**src/rtl/score_keeper_pkg.sv**
```systemverilog
// Shared types and constants for the ping-pong match-state logic.
package score_keeper_pkg;

  typedef enum logic [2:0] {
    StIdle,
    StServeWait,
    StServeReq,
    StRally,
    StGameOver
  } state_e;

  localparam logic [1:0] WIN_NONE = 2'b00;
  localparam logic [1:0] WIN_P1   = 2'b01;
  localparam logic [1:0] WIN_P2   = 2'b10;

  localparam logic SIDE_P1 = 1'b0;
  localparam logic SIDE_P2 = 1'b1;

  // A one-cycle delay still needs a 1-bit counter.
  function automatic int unsigned timer_width(input int unsigned delay);
    return (delay <= 1) ? 1 : $clog2(delay);
  endfunction

endpackage

```
**src/rtl/score_keeper_serve_timer.sv**
```systemverilog
// Loadable down-counter pacing the gap between a point and the next serve request.
module serve_timer
  import score_keeper_pkg::*;
#(
  parameter int unsigned SERVE_DELAY = 100
) (
  input  logic sys_clock,
  input  logic reset,
  input  logic load,
  input  logic enable,
  output logic expired
);

  localparam int unsigned CntW = timer_width(SERVE_DELAY);
  localparam logic [CntW-1:0] LoadVal = CntW'(SERVE_DELAY - 1);

  logic [CntW-1:0] cnt_q, cnt_d;

  always_comb begin
    cnt_d = cnt_q;
    if (load) begin
      cnt_d = LoadVal;
    end else if (enable && (cnt_q != '0)) begin
      cnt_d = cnt_q - 1'b1;
    end
  end

  always_ff @(posedge sys_clock or negedge reset) begin
    if (!reset) begin
      cnt_q <= '0;
    end else begin
      cnt_q <= cnt_d;
    end
  end

  assign expired = (cnt_q == '0);

endmodule

```
**src/rtl/score_keeper.sv**
```systemverilog
// Match-state producer: scores, winner and serve handshake for the ping-pong game.
// Optional build macro WIN_BY_TWO_EN enables win-by-two with deuce folding.
module score_keeper
  import score_keeper_pkg::*;
#(
  parameter int unsigned WIN_SCORE   = 7,
  parameter int unsigned SCORE_W     = 4,
  parameter int unsigned SERVE_DELAY = 100
) (
  input  logic               sys_clock,
  input  logic               reset,
  input  logic               start,
  input  logic               reset_game,
  input  logic               point_p1,
  input  logic               point_p2,
  input  logic               serve_ack,
  output logic [SCORE_W-1:0] sc1,
  output logic [SCORE_W-1:0] sc2,
  output logic               serve_req,
  output logic               serve_side,
  output logic               game_over,
  output logic [1:0]         winner
);

  localparam logic [SCORE_W-1:0] WinScore = SCORE_W'(WIN_SCORE);

  state_e             state_q, state_d;
  logic [SCORE_W-1:0] sc1_q, sc1_d, sc2_q, sc2_d;
  logic               serve_req_q, serve_req_d;
  logic               serve_side_q, serve_side_d;
  logic               game_over_q, game_over_d;
  logic [1:0]         winner_q, winner_d;

  logic               timer_load, timer_en, timer_expired;
  logic [SCORE_W-1:0] new_sc1, new_sc2;
  logic               p1_wins, p2_wins;

  serve_timer #(
    .SERVE_DELAY(SERVE_DELAY)
  ) u_serve_timer (
    .sys_clock(sys_clock),
    .reset    (reset),
    .load     (timer_load),
    .enable   (timer_en),
    .expired  (timer_expired)
  );

  // Candidate scores and win decision for a single-point rally.
  always_comb begin
    new_sc1 = sc1_q + SCORE_W'(point_p1);
    new_sc2 = sc2_q + SCORE_W'(point_p2);
`ifdef WIN_BY_TWO_EN
    p1_wins = (new_sc1 >= WinScore) &&
              ({1'b0, new_sc1} >= ({1'b0, new_sc2} + (SCORE_W + 1)'(2)));
    p2_wins = (new_sc2 >= WinScore) &&
              ({1'b0, new_sc2} >= ({1'b0, new_sc1} + (SCORE_W + 1)'(2)));
    if ((new_sc1 == WinScore) && (new_sc2 == WinScore)) begin
      new_sc1 = WinScore - 1'b1;
      new_sc2 = WinScore - 1'b1;
    end
`else
    p1_wins = (new_sc1 == WinScore);
    p2_wins = (new_sc2 == WinScore);
`endif
  end

  always_comb begin
    state_d      = state_q;
    sc1_d        = sc1_q;
    sc2_d        = sc2_q;
    serve_req_d  = serve_req_q;
    serve_side_d = serve_side_q;
    game_over_d  = game_over_q;
    winner_d     = winner_q;
    timer_load   = 1'b0;
    timer_en     = 1'b0;

    if (reset_game) begin
      state_d      = StIdle;
      sc1_d        = '0;
      sc2_d        = '0;
      serve_req_d  = 1'b0;
      serve_side_d = SIDE_P1;
      game_over_d  = 1'b0;
      winner_d     = WIN_NONE;
    end else begin
      unique case (state_q)
        StIdle: begin
          if (start) begin
            state_d    = StServeWait;
            timer_load = 1'b1;
            sc1_d      = '0;
            sc2_d      = '0;
          end
        end
        StServeWait: begin
          timer_en = 1'b1;
          if (timer_expired) begin
            state_d     = StServeReq;
            serve_req_d = 1'b1;
          end
        end
        StServeReq: begin
          if (serve_ack) begin
            state_d     = StRally;
            serve_req_d = 1'b0;
          end
        end
        StRally: begin
          if (point_p1 && point_p2) begin
            // Let: replay the serve without touching score or side.
            state_d    = StServeWait;
            timer_load = 1'b1;
          end else if (point_p1 || point_p2) begin
            sc1_d        = new_sc1;
            sc2_d        = new_sc2;
            serve_side_d = point_p1 ? SIDE_P2 : SIDE_P1;
            if (p1_wins || p2_wins) begin
              state_d     = StGameOver;
              game_over_d = 1'b1;
              winner_d    = p1_wins ? WIN_P1 : WIN_P2;
            end else begin
              state_d    = StServeWait;
              timer_load = 1'b1;
            end
          end
        end
        StGameOver: begin
          state_d = StGameOver;
        end
        default: begin
          state_d = StIdle;
        end
      endcase
    end
  end

  always_ff @(posedge sys_clock or negedge reset) begin
    if (!reset) begin
      state_q      <= StIdle;
      sc1_q        <= '0;
      sc2_q        <= '0;
      serve_req_q  <= 1'b0;
      serve_side_q <= SIDE_P1;
      game_over_q  <= 1'b0;
      winner_q     <= WIN_NONE;
    end else begin
      state_q      <= state_d;
      sc1_q        <= sc1_d;
      sc2_q        <= sc2_d;
      serve_req_q  <= serve_req_d;
      serve_side_q <= serve_side_d;
      game_over_q  <= game_over_d;
      winner_q     <= winner_d;
    end
  end

  assign sc1        = sc1_q;
  assign sc2        = sc2_q;
  assign serve_req  = serve_req_q;
  assign serve_side = serve_side_q;
  assign game_over  = game_over_q;
  assign winner     = winner_q;

endmodule

```
**config.mk**
```make
export PLATFORM = asap7
export DESIGN_NAME = score_keeper
export DESIGN_NICKNAME = d
export VERILOG_FILES = /design/src/rtl/score_keeper_pkg.sv /design/src/rtl/score_keeper_serve_timer.sv /design/src/rtl/score_keeper.sv
export SDC_FILE = /design/constraint.sdc
export NUM_CORES = 1
export LEC_CHECK = 0
export BUFFER_PORTS_ARGS = -buffer_cell BUFx4_ASAP7_75t_R
export CAP_MARGIN = 40
export CORE_MARGIN = 1.5
export CORE_UTILIZATION = 58
export CORNER = WC
export DETAILED_ROUTE_END_ITERATION = 8
export PLACE_DENSITY = 0.81
export SKIP_LAST_GASP = 1
export SLEW_MARGIN = 20
export SYNTH_ARGS = -nofsm -noshare
export SYNTH_HDL_FRONTEND = slang
export SYNTH_SLANG_ARGS = --single-unit
```
**constraint.sdc**
```tcl
# times in ps, capacitances in fF
create_clock -name sys_clock -period 409 [get_ports sys_clock]
set_input_delay 81.8 -clock sys_clock [delete_from_list [all_inputs] [get_ports sys_clock]]
set_output_delay 81.8 -clock sys_clock [all_outputs]
set_load 2 [all_outputs]
```
### Word-level counts from Yosys, hierarchy flattened

Cells that the tools add are included.

* bits in registers: 23
* memories kept: 0
* input bits: 7
* output and inout bits: 13
* bits in writable memories: 0
* word-level logic and storage cells: 89
* memory bits (read-only): 0
* latch bits: 0

* reduce and logical (&&, ||, !) cells: 18
* shifts and indexed selects: 0
* $mul: 0
* bitwise logic cells: 0
* div/mod/pow operators: 0
* multiplexer cells: 47
* eq/ne operators: 13
* $lt $le $gt $ge: 0
* $add $sub $neg: 3

Operators with widths (count)
* 4-bit 2-to-1 mux: 7
* 3-bit 2-to-1 mux: 7
* 1-bit 2-to-1 mux: 20
* 4-bit case mux with 2 select lines: 2
* 3-bit != test (second input constant): 5
* 3-bit case mux with 5 select lines: 1
* 7-bit 2-to-1 mux: 2
* 2-bit 2-to-1 mux: 6
* 4-bit AND reduction: 3
* 4-bit by 1-bit adder with 4-bit output: 2
* 4-bit by 3-bit equality test with 1-bit output (second input constant): 2
* 2-bit nonzero test: 4
* 7-bit zero test: 1
* 7-bit nonzero test: 1
* 7-bit by 1-bit subtractor with 7-bit output (second input constant): 1
* 3-bit by 2-bit equality test with 1-bit output (second input constant): 2
* 3-bit AND reduction: 2
* 3-bit nonzero test: 2
* 4-bit != test (second input constant): 1
* 1-bit case mux with 2 select lines: 2
* 3-bit by 1-bit equality test with 1-bit output (second input constant): 1
* 3-bit equality test (second input constant): 1
* 3-bit zero test: 1
* 1-bit logical AND: 2
* 2 further kinds: 3

### Longest topological paths before layout

Gate-level depths: netlist of the first run.

* depth in word-level cells: 9
* mapped depth: 7
* gate-level depth less buffers: 5

### Modules after synthesis

Synthesis of the first run repeated with hierarchy kept, for this count alone.

* cell total of the unflattened synthesis: 165
* area total of the unflattened synthesis: 22.876 um2

Modules (own cells, without submodules)
* score_keeper: sequential area each 6.065 um2, area an instance 16.957 um2, cells an instance 126, times used 1
* serve_timer: sequential area each 2.654 um2, area an instance 5.919 um2, cells an instance 39, times used 1

### Least setup slack after synthesis of the first run

Ideal clock, no wire load.

* path kind: reg-to-reg
* from: register state_q[1]
* to: register sc1_q[2] (netlist: sc1[2])
* data arrival time: 358.8 ps
* data required time: 376.5 ps
* period minus slack after synthesis: 391.3 ps
* cell stages (with the launch flop): 8
* setup time: 32.5 ps
* path buffers: 2
* path slack: 17.7 ps
* cell sequence: DFFASRHQNx1 > BUFx12f > AOI211x1 > AO21x1 > AND3x2 > OR2x2 > OA211x2 > BUFx6f

* word-level cells in the longest chain between the ends: 3
* elaborated cells between the ends (all ways): 9
* those cells by class: eq/ne: 4; mux: 2; reduce/logical: 3

RTL lines
* start: declaration: line score_keeper.sv:27 `state_e state_q, state_d;`
* start signal: assignment: line score_keeper.sv:140 `state_q <= StIdle;`
* start signal: assignment: line score_keeper.sv:148 `state_q <= state_d;`
* 3-bit by 2-bit equality test with 1-bit output / 3-bit zero test (equally long branches): line score_keeper.sv:87 `unique case (state_q)`
* 3-bit != test (no source line) (tied with other cells)
* 4-bit AND reduction (no source line) / 4-bit 2-to-1 mux (equally long branches)
* end signal: assignment: line score_keeper.sv:141 `sc1_q <= '0;`
* end signal: assignment: line score_keeper.sv:149 `sc1_q <= sc1_d;`
* end: declaration: line score_keeper.sv:28 `logic [SCORE_W-1:0] sc1_q, sc1_d, sc2_q, sc2_d;`

Parallel ways exist; a longest one is shown, timed or not.
A chain may end at the register's enable or synchronous reset.

### Worst setup path after layout of the first run

* from: register state_q[0]
* to: register sc1_q[3] (netlist: sc1[3])

Same word-level chain as after synthesis.

==> run summary, run 1 <==
run status -> complete, no violations
share of the yosys chip area belonging to registers -> 39.9%
clk slew on worst S/H paths -> 61 ps
combined buffer and inverter count along the critical path -> 1
TritonCTS clock tree -> built
Most Crowded Layer GR -> M3
htree depth -> 1
synthesized area divided by synthesized cell count -> 0.140 sq um
crit path capture type -> flip-flop
non-filler instance count after layout -> 249
Hold Crit Class -> primary input to async pin
setup repair after global routing missed its margin -> true
slew margin rel. -> 68.6%
arrival time at the worst endpoint -> 454 ps
kind of cell with the highest combined delay on the critical path -> simple AND/OR/NAND/NOR gates
number of sinks on the clock net -> 23
flop2flop setup slack -> 1 ps
maximum number of pins on one net before global-route repair -> 24
total via count in the routed design -> 1,601
synthesized flop and latch total -> 23
die area -> 83.5 sq um
number of pins with negative max-slew slack in the final report -> 0
via density per instance -> 6.43
iteration-0 DRC count of the detailed router -> 32
Worst path max stage delay -> 114 ps
cell type contributing the most total cell area after synthesis -> DFFASRHQNx1_ASAP7_75t_R
Post-Synthesis Cell Area -> 21.9 sq um
clock buffer count from CTS -> 3
dominant cells by area after synthesis -> DFFASRHQNx1_ASAP7_75t_R (40%), XNOR2x2_ASAP7_75t_R (5.1%), AND4x1_ASAP7_75t_R (4.2%), INVx1_ASAP7_75t_R (4.0%), OA21x2_ASAP7_75t_R (3.7%)
total gr overflow -> 0
Global Route M3 Usage -> 14.4%
initial standard-cell utilization of the core -> 60.3%
share of final-layout standard cells stronger than drive strength 1 -> 36.6%
synthesized netlist cell count -> 156
Die H -> 9.14 um
Global Route Usage Sum -> 6.30%
Post-layout nets -> 213
clock insertion delay at the later pin of the skew report -> 72 ps
ratio of final minimum period to clock period -> 99.8%
cell leakage power -> 304 nW
Max-Cap Viols -> 0
Placer Congestion -> 0.539
horizontal die dimension -> 9.14 um
global-route M2 utilization -> 12.3%
share of the synthesized area in the top cell type -> 39.9%
DRC violation count after routing -> 0
master cell of the clock root buffer -> BUFx2_ASAP7_75t_R
capturing point of the worst reg2reg path -> sc1[3]
routed wirelength normalized by instance count -> 1.71 um
antenna-violating nets left -> 0
crit path cell chain -> BUFx6f -> NAND2x2 -> OR4x2 -> NAND2x1 -> OR3x1 -> AND3x1
wire length of the first global-routing pass -> 706 um
M4 demand-to-capacity share in global routing -> 1.95%
number of instances in the placed design -> 244
category of the critical setup timing path -> flip-flop to flip-flop
path depth of the worst reg2reg path -> 6
maximum buffer depth of the clock tree -> 2
vias in the first global route -> 1,511
Port-buffer cells -> 19
number of antenna repair diodes -> 0
actual transition at the worst max-transition pin -> 101 ps
crit start category -> flip-flop
startpoint of the worst register-to-register path -> state_q[0]
total power -> 0.165 mW
synth warn -> 1
total power density per cell area -> 6250 mW/mm^2
post-route clock skew -> 8.33 ps
total detailed-routing wirelength -> 426 um
final count of negative-setup-slack endpoints -> 0
final hold viol count -> 0
synthesis-to-layout area growth -> 20.6%
total core area -> 36.2 sq um
total I/O pin count -> 20
peak clock frequency supported by timing -> 2.45 GHz
CTS hold repair buffers -> 0
critical path fanouts, max -> 7
number of rows in the core area -> 22
Tmin final -> 408 ps
VDD IR-drop max -> 2.63 mV
Critical Path RT -> 455 ps
unique cell type count in the Yosys netlist -> 37
Detailed Place HPWL -> 338 um
Crit-path slowest cell -> DFFASRHQNx1_ASAP7_75t_R
total iterations of the first detailed-routing run -> 2
==> power breakdown <==
| group | internal [mW] | switching [mW] |
|---|---|---|
| clock network | 0.00778 | 0.0152 |
| logic | 0.0420 | 0.0424 |
| registers | 0.0492 | 0.00798 |
| total | 0.0990 | 0.0656 |
==> cells by family (layout without fill, tap and decap cells) <==
kind of cell / count (synthesis) / count (layout) / share of synthesized area (%)
DFF: 23 / 23 / 39.9
AOI/OAI and AO/OA: 34 / 34 / 17.7
buffers and inverters: 30 / 57 / 9.21
and+or+nand+nor: 58 / 58 / 25.6
other: 1 / 23 / 0.200
xor gates and xnor gates: 10 / 10 / 7.40
==> final cells by class <==
cell class	instances	area [sq um]
Timing Repair Buffer	31	2.97
Tie cell	23	1.01
Clock buffer	4	0.292
Tap cell	44	1.28
Inverter	22	0.991
Multi-Input combinational cell	102	11.1
Fill cell	201	9.89
Sequential cell	23	8.72
==> state kept, by name, indices dropped and copies added (netlist names) <==
register,cells
u_serve_timer.cnt_q,7
sc1,4
sc2,4
state_q,3
winner,2
game_over,1
serve_req,1
serve_side,1
==> worst max path at each step <==
stage / from / endpoint / slack [ps] / depth (start not counted)
finish: state_q[0] / sc1[3] / 1 / 6
global placement: reset_game / u_serve_timer.cnt_q[5] / 9 / 6
floorplan: state_q[1] / sc1[2] / 18 / 7
detailed placement: reset_game / u_serve_timer.cnt_q[5] / -0.09 / 6
CTS: state_q[0] / sc1[2] / 4 / 6
global route: state_q[0] / sc1[3] / -8 / 6
==> layout by cell type, fill, tap and decap left out, drive strengths merged <==
master / n
TIEHI: 23
OA22: 1
AOI211: 1
AND2: 6
OAI21: 3
AND5: 2
AO22: 1
AND3: 9
DFFASRHQN: 23
XNOR2: 8
OR4: 5
OA21: 8
AOI21: 3
OAI22: 1
AO31: 1
AO21: 9
OR5: 1
OR2: 5
NAND3: 2
BUF: 35
AOI22: 1
OR3: 1
AND4: 9
NOR2: 8
OA211: 4
AO32: 1
NAND2: 10
XOR2: 2
INV: 22
==> routing by layer <==
layer | wire length [um] | share of wire [%]
M4 | 41 | 9.6
M5 | 9 | 2.1
M3 | 230 | 54
M6 | 0 | 0
M7 | 0 | 0
M2 | 145 | 34
==> synth_stat cells (all sizes together) <==
cell type,instances
OR3,1
OAI22,1
AO21,9
OA21,8
AOI22,1
AO32,1
AND5,2
TIEHI,1
XNOR2,8
AO31,1
OR2,5
AND4,9
OR4,5
INV,22
AO22,1
XOR2,2
BUF,8
AND3,9
OA22,1
OR5,1
NAND2,10
OA211,4
AOI211,1
NOR2,8
AND2,6
AOI21,3
NAND3,2
DFFASRHQN,23
OAI21,3
==> metrics by stage <==
step                worst slack (ps)  hold WS [ps]  utilization [%]  area (sq um)  setup TNS (ps)
finish                         0.964          9.75             72.7          26.4               0
global route                   -7.53          5.15             72.7          26.4           -16.6
CTS                             3.68          10.5             72.7          26.3               0
detailed placement           -0.0853          85.0             71.6          26.0         -0.0853
global placement                9.19          83.2             71.6          26.0               0
floorplan                       17.7          53.6                -          22.8               0
==> what timing repair did <==
action,CTS,global route
setup endpoints to repair,3,7
pin swaps,0,1
setup buffers,1,0
gates resized for setup,0,1
(Power assumes the default switching activity.)
==> run 2: changes to the inputs <==
--- a/config.mk
+++ b/config.mk
@@ -12,6 +12,7 @@
 export CORNER = WC
 export DETAILED_ROUTE_END_ITERATION = 8
 export PLACE_DENSITY = 0.81
+export RECOVER_POWER = 50
 export SKIP_LAST_GASP = 1
 export SLEW_MARGIN = 20
 export SYNTH_ARGS = -nofsm -noshare
==> run 2 against run 1 <==
Final area decreased by 0.11%. Via count unchanged. Sequential power barely moved. Non-clock buffer count unchanged. Critical path depth unchanged. Combinational power barely moved. Sequential share of layout area about the same. Setup slack did not move. Routed wire length stayed put. First-iteration DRC count did not move. Count of clock-buffer cells in the layout unchanged. Largest cell class unchanged. Largest power group unchanged.
==> run summary, run 2 (synthesis results as in run 1) <==
TritonCTS clock tree -> built
maximum number of pins on one net before global-route repair -> 24
number of sinks on the clock net -> 23
crit start category -> flip-flop
total power -> 0.165 mW
number of antenna repair diodes -> 0
Global Route Usage Sum -> 6.30%
crit path capture type -> flip-flop
final setup margin -> 0.964 ps
clock buffer count from CTS -> 3
Placer Congestion -> 0.539
category of the critical setup timing path -> flip-flop to flip-flop
number of pins with negative max-slew slack in the final report -> 0
via density per instance -> 6.43
master cell of the clock root buffer -> BUFx2_ASAP7_75t_R
iteration-0 DRC count of the detailed router -> 32
M3 Wirelength -> 230 um
post-route clock skew -> 8.33 ps
Min Hold Slack -> 21.8 ps
post-route cell area -> 26.3 sq um
final sum of negative setup slack -> 0 ps
highest routed metal layer -> M5
VDD IR-drop max -> 2.63 mV
total I/O pin count -> 20
critical path fanouts, max -> 7
Max-Cap Viols -> 0
total iterations of the first detailed-routing run -> 2
clk slew on worst S/H paths -> 61 ps
M4 layer wire length in the routed design -> 41 um
slew margin rel. -> 52.1%
Critical Path RT -> 455 ps
ratio of final minimum period to clock period -> 99.8%
total core area -> 36.2 sq um
actual transition at the worst max-transition pin -> 153 ps
path depth of the worst reg2reg path -> 6
Hold Crit Class -> primary input to async pin
synthesis-to-layout area growth -> 20.5%
M2 layer wirelength in the final routing -> 145 um
initial standard-cell utilization of the core -> 60.3%
maximum buffer depth of the clock tree -> 2
number of rows in the core area -> 22
post-placement cell area -> 26.0 sq um
setup repair after global routing missed its margin -> true
vias in the first global route -> 1,511
total via count in the routed design -> 1,601
die area -> 83.5 sq um
horizontal die dimension -> 9.14 um
peak clock frequency supported by timing -> 2.45 GHz
Detailed Place HPWL -> 338 um
register with the highest flop count -> u_serve_timer.cnt_q
Die H -> 9.14 um
Tmin final -> 408 ps
total power density per cell area -> 6260 mW/mm^2
routed wirelength normalized by instance count -> 1.71 um
Setup WS pre-CTS -> -0.0853 ps
share of final-layout standard cells stronger than drive strength 1 -> 36.6%
run status -> complete, no violations
commonest non-fill, non-tap cells in the layout -> DFFASRHQNx1_ASAP7_75t_R (23), TIEHIx1_ASAP7_75t_R (23), INVx1_ASAP7_75t_R (20), BUFx4_ASAP7_75t_R (18), BUFx2_ASAP7_75t_R (14)
total detailed-routing wirelength -> 426 um
final count of negative-setup-slack endpoints -> 0
cell leakage power -> 303 nW
final hold viol count -> 0
total gr overflow -> 0
number of flip-flops in the largest register -> 7
clock insertion delay at the later pin of the skew report -> 72 ps
wire length of the first global-routing pass -> 706 um
htree depth -> 1
antenna-violating nets left -> 0
Port-buffer cells -> 19
arrival time at the worst endpoint -> 454 ps
DRC violation count after routing -> 0
Post-layout nets -> 213
[run 2: worst max-delay path, cell delays in order, from the launching register on]
cell,delay (ps)
DFFASRHQNx1_ASAP7_75t_R,114
BUFx6f_ASAP7_75t_R,42
NAND2x2_ASAP7_75t_R,16
OR4x2_ASAP7_75t_R,91
NAND2x1_ASAP7_75t_R,48
OR3x1_ASAP7_75t_R,35
AND3x1_ASAP7_75t_R,36
[run 2: power breakdown]
| group | switching (mW) | internal [mW] | total (mW) |
|---|---|---|---|
| Clock | 0.0152 | 0.00778 | 0.0230 |
| Combinational | 0.0424 | 0.0419 | 0.0845 |
| Sequential | 0.00798 | 0.0492 | 0.0573 |
[run 2: metrics by stage]
stage          utilization (%)  instances
3_3_place_gp              71.6        244
2_1_floorplan                -        178
5_1_grt                   72.6        249
6_report                  72.6        249
4_1_cts                   72.7        249
3_5_place_dp              71.6        244
[run 2: layout make-up]
cell class,count,area (sq um)
Multi-Input combinational cell,102,11.1
Fill cell,201,9.91
Sequential cell,23,8.72
Timing Repair Buffer,31,2.95
Tap cell,44,1.28
Tie cell,23,1.01
Inverter,22,0.991
Clock buffer,4,0.292
[run 2: final timing paths]
check	end	startpoint	slack, ps
max reg2reg	sc1[3]	state_q[0]	1
min reg2reg	serve_req	serve_req	83
min in group sys_clock	winner[0]	reset_game	34
max in group asynchronous	u_serve_timer.cnt_q[3]	reset	344
min	winner[1]	reset	22
max	sc1[3]	state_q[0]	1
[run 2: repair_timing]
item | 4_1_cts | 5_1_grt
gates resized for setup | 0 | 1
endpoints found under the hold margin | 0 | 0
setup buffers | 1 | 0
endpoints found under the setup margin | 3 | 7
pin swaps | 0 | 1
hold buffers | 0 | 0
[run 2: routing by layer]
layer	up-vias	global-route usage, %
M1	605	-
M2	877	12.3
M3	102	14.4
M4	17	1.95
M5	0	1.63
M6	0	0
M7	-	0
==> run 3: changes to the inputs <==
--- a/config.mk
+++ b/config.mk
@@ -7,6 +7,7 @@
 export LEC_CHECK = 0
 export BUFFER_PORTS_ARGS = -buffer_cell BUFx4_ASAP7_75t_R
 export CAP_MARGIN = 40
+export CORE_ASPECT_RATIO = 1.5
 export CORE_MARGIN = 1.5
 export CORE_UTILIZATION = 58
 export CORNER = WC
==> run 3 against run 2 <==
Clock skew shrank 0.35 ps. Critical path type unchanged. Setup slack better by 13 ps. Final cell count increased by 4.0%. Count of clock-buffer cells in the layout unchanged.
==> run summary, run 3 (synthesis results as in run 1) <==
non-filler instance count after layout -> 259
antenna-violating nets left -> 0
total detailed-routing wirelength -> 423 um
Net Sw Power -> 0.0657 mW
via density per instance -> 6.14
Crit-path slowest cell -> DFFASRHQNx1_ASAP7_75t_R
register with the highest flop count -> u_serve_timer.cnt_q
share of final-layout standard cells stronger than drive strength 1 -> 37.1%
horizontal die dimension -> 8.01 um
Min Hold Slack -> 20.4 ps
global-route M2 utilization -> 11.2%
CTS hold repair buffers -> 0
setup repair after global routing missed its margin -> false
actual transition at the worst max-transition pin -> 156 ps
category of the critical setup timing path -> flip-flop to flip-flop
total power -> 0.171 mW
switching part of the total power -> 38.3%
Critical Path RT -> 459 ps
post-placement cell area -> 26.1 sq um
Detailed Place HPWL -> 336 um
run status -> complete, no violations
maximum number of pins on one net before global-route repair -> 24
Worst path max stage delay -> 105 ps
Hold Crit Class -> primary input to async pin
total iterations of the first detailed-routing run -> 4
total I/O pin count -> 20
number of antenna repair diodes -> 0
post-route clock skew -> 7.98 ps
Global Route Usage Sum -> 6.25%
arrival time at the worst endpoint -> 445 ps
combinational fraction of design power -> 49.4%
master cell of the clock root buffer -> BUFx2_ASAP7_75t_R
synthesis-to-layout area growth -> 22.8%
clock buffer count from CTS -> 3
crit start category -> flip-flop
critical path fanouts, max -> 9
die area -> 84.3 sq um
htree depth -> 1
vias in the first global route -> 1,591
number of pins with negative max-slew slack in the final report -> 0
Die H -> 10.5 um
final hold viol count -> 0
peak clock frequency supported by timing -> 2.53 GHz
number of rows in the core area -> 27
final count of negative-setup-slack endpoints -> 0
total via count in the routed design -> 1,591
sequential group share of total power -> 33.1%
TritonCTS clock tree -> built
maximum buffer depth of the clock tree -> 2
clock network fraction of design power -> 17.6%
VDD IR-drop max -> 2.91 mV
number of sinks on the clock net -> 23
wire length of the first global-routing pass -> 698 um
Post-layout nets -> 213
crit path cell chain -> BUFx6f -> NAND2x2 -> OR4x2 -> AND4x1 -> XNOR2x2 -> AND2x2
total power density per cell area -> 6380 mW/mm^2
crit path capture type -> flip-flop
slew margin rel. -> 51.3%
final sum of negative setup slack -> 0 ps
Placer Congestion -> 0.585
Global Route M3 Usage -> 14.8%
Internal Dissipation -> 0.105 mW
number of flip-flops in the largest register -> 7
number of instances in the placed design -> 251
commonest non-fill, non-tap cells in the layout -> DFFASRHQNx1_ASAP7_75t_R (23), TIEHIx1_ASAP7_75t_R (23), INVx1_ASAP7_75t_R (20), BUFx4_ASAP7_75t_R (18), BUFx2_ASAP7_75t_R (13)
Port-buffer cells -> 19
routed wirelength normalized by instance count -> 1.63 um
total gr overflow -> 0
Tmin final -> 395 ps
iteration-0 DRC count of the detailed router -> 38
DRC violation count after routing -> 0
clk slew on worst S/H paths -> 63 ps
clock insertion delay at the later pin of the skew report -> 73 ps
post-route cell area -> 26.8 sq um
M4 demand-to-capacity share in global routing -> 2.09%
Most Crowded Layer GR -> M3
initial standard-cell utilization of the core -> 60.3%
total core area -> 36.2 sq um
ratio of final minimum period to clock period -> 96.6%
cell leakage power -> 310 nW
Max-Cap Viols -> 0
[run 3: cell types whose count changed in the layout (fill, tap and decap cells not counted)]
cell	change
BUFx3_ASAP7_75t_R	-1
BUFx10_ASAP7_75t_R	+1
BUFx6f_ASAP7_75t_R	+1
BUFx2_ASAP7_75t_R	-1
AND4x2_ASAP7_75t_R	+1
AND4x1_ASAP7_75t_R	-1
[run 3: stage by stage]
stage,setup WS [ps],util [%]
3_5_place_dp,3.68,72.1
3_3_place_gp,10.9,72.1
6_report,13.7,74.1
4_1_cts,8.04,73.7
2_1_floorplan,17.7,-
5_1_grt,5.91,74.1
[run 3: layer usage]
| layer | vias to the layer above | routed length, um |
|---|---|---|
| M1 | 604 | - |
| M2 | 885 | 125 |
| M3 | 87 | 247 |
| M4 | 15 | 41 |
| M5 | 0 | 8 |
| M6 | 0 | 0 |
| M7 | - | 0 |
[run 3: worst paths after layout]
path,start,to,slack (ps),cells past startpoint
max in group asynchronous,reset,state_q[0],345,1
min in group sys_clock,reset_game,serve_req,53,3
setup / recovery,state_q[0],sc2[2],14,6
hold reg to reg,serve_req,serve_req,81,1
hold / removal,reset,u_serve_timer.cnt_q[4],20,1
setup reg to reg,state_q[0],sc2[2],14,6
[run 3: worst max-delay path, delay by kind of cell, from the launching register on]
kind          cells  cell delay (ps)
simple gates      4              179
flops             1              105
xor+xnor          1               45
buf+inv           1               41
[run 3: power groups by stage]
stage / clock network [mW] / logic, mW / registers (mW)
final: 0.0301 / 0.0845 / 0.0567
after global routing: 0.0317 / 0.0883 / 0.0575
after CTS: 0.0300 / 0.0829 / 0.0567
after detailed placement: 0 / 0.0825 / 0.0580
after global placement: 0 / 0.0819 / 0.0578
after floorplan: 0 / 0.0699 / 0.0579
[run 3: layout make-up]
class	instances	area, sq um
clock buffer	4	0.423
fill	198	9.39
inverter	22	0.991
multi-input combinational	102	11.1
sequential	23	8.72
tap	54	1.57
tie	23	1.01
timing repair buffer	31	3.00
[run 3: repair_timing]
| item | 4_1_cts | 5_1_grt |
|---|---|---|
| setup endpoints to repair | 2 | 9 |
| pin swaps | 0 | 1 |
| setup buffers | 2 | 2 |
| resized for setup | 0 | 2 |
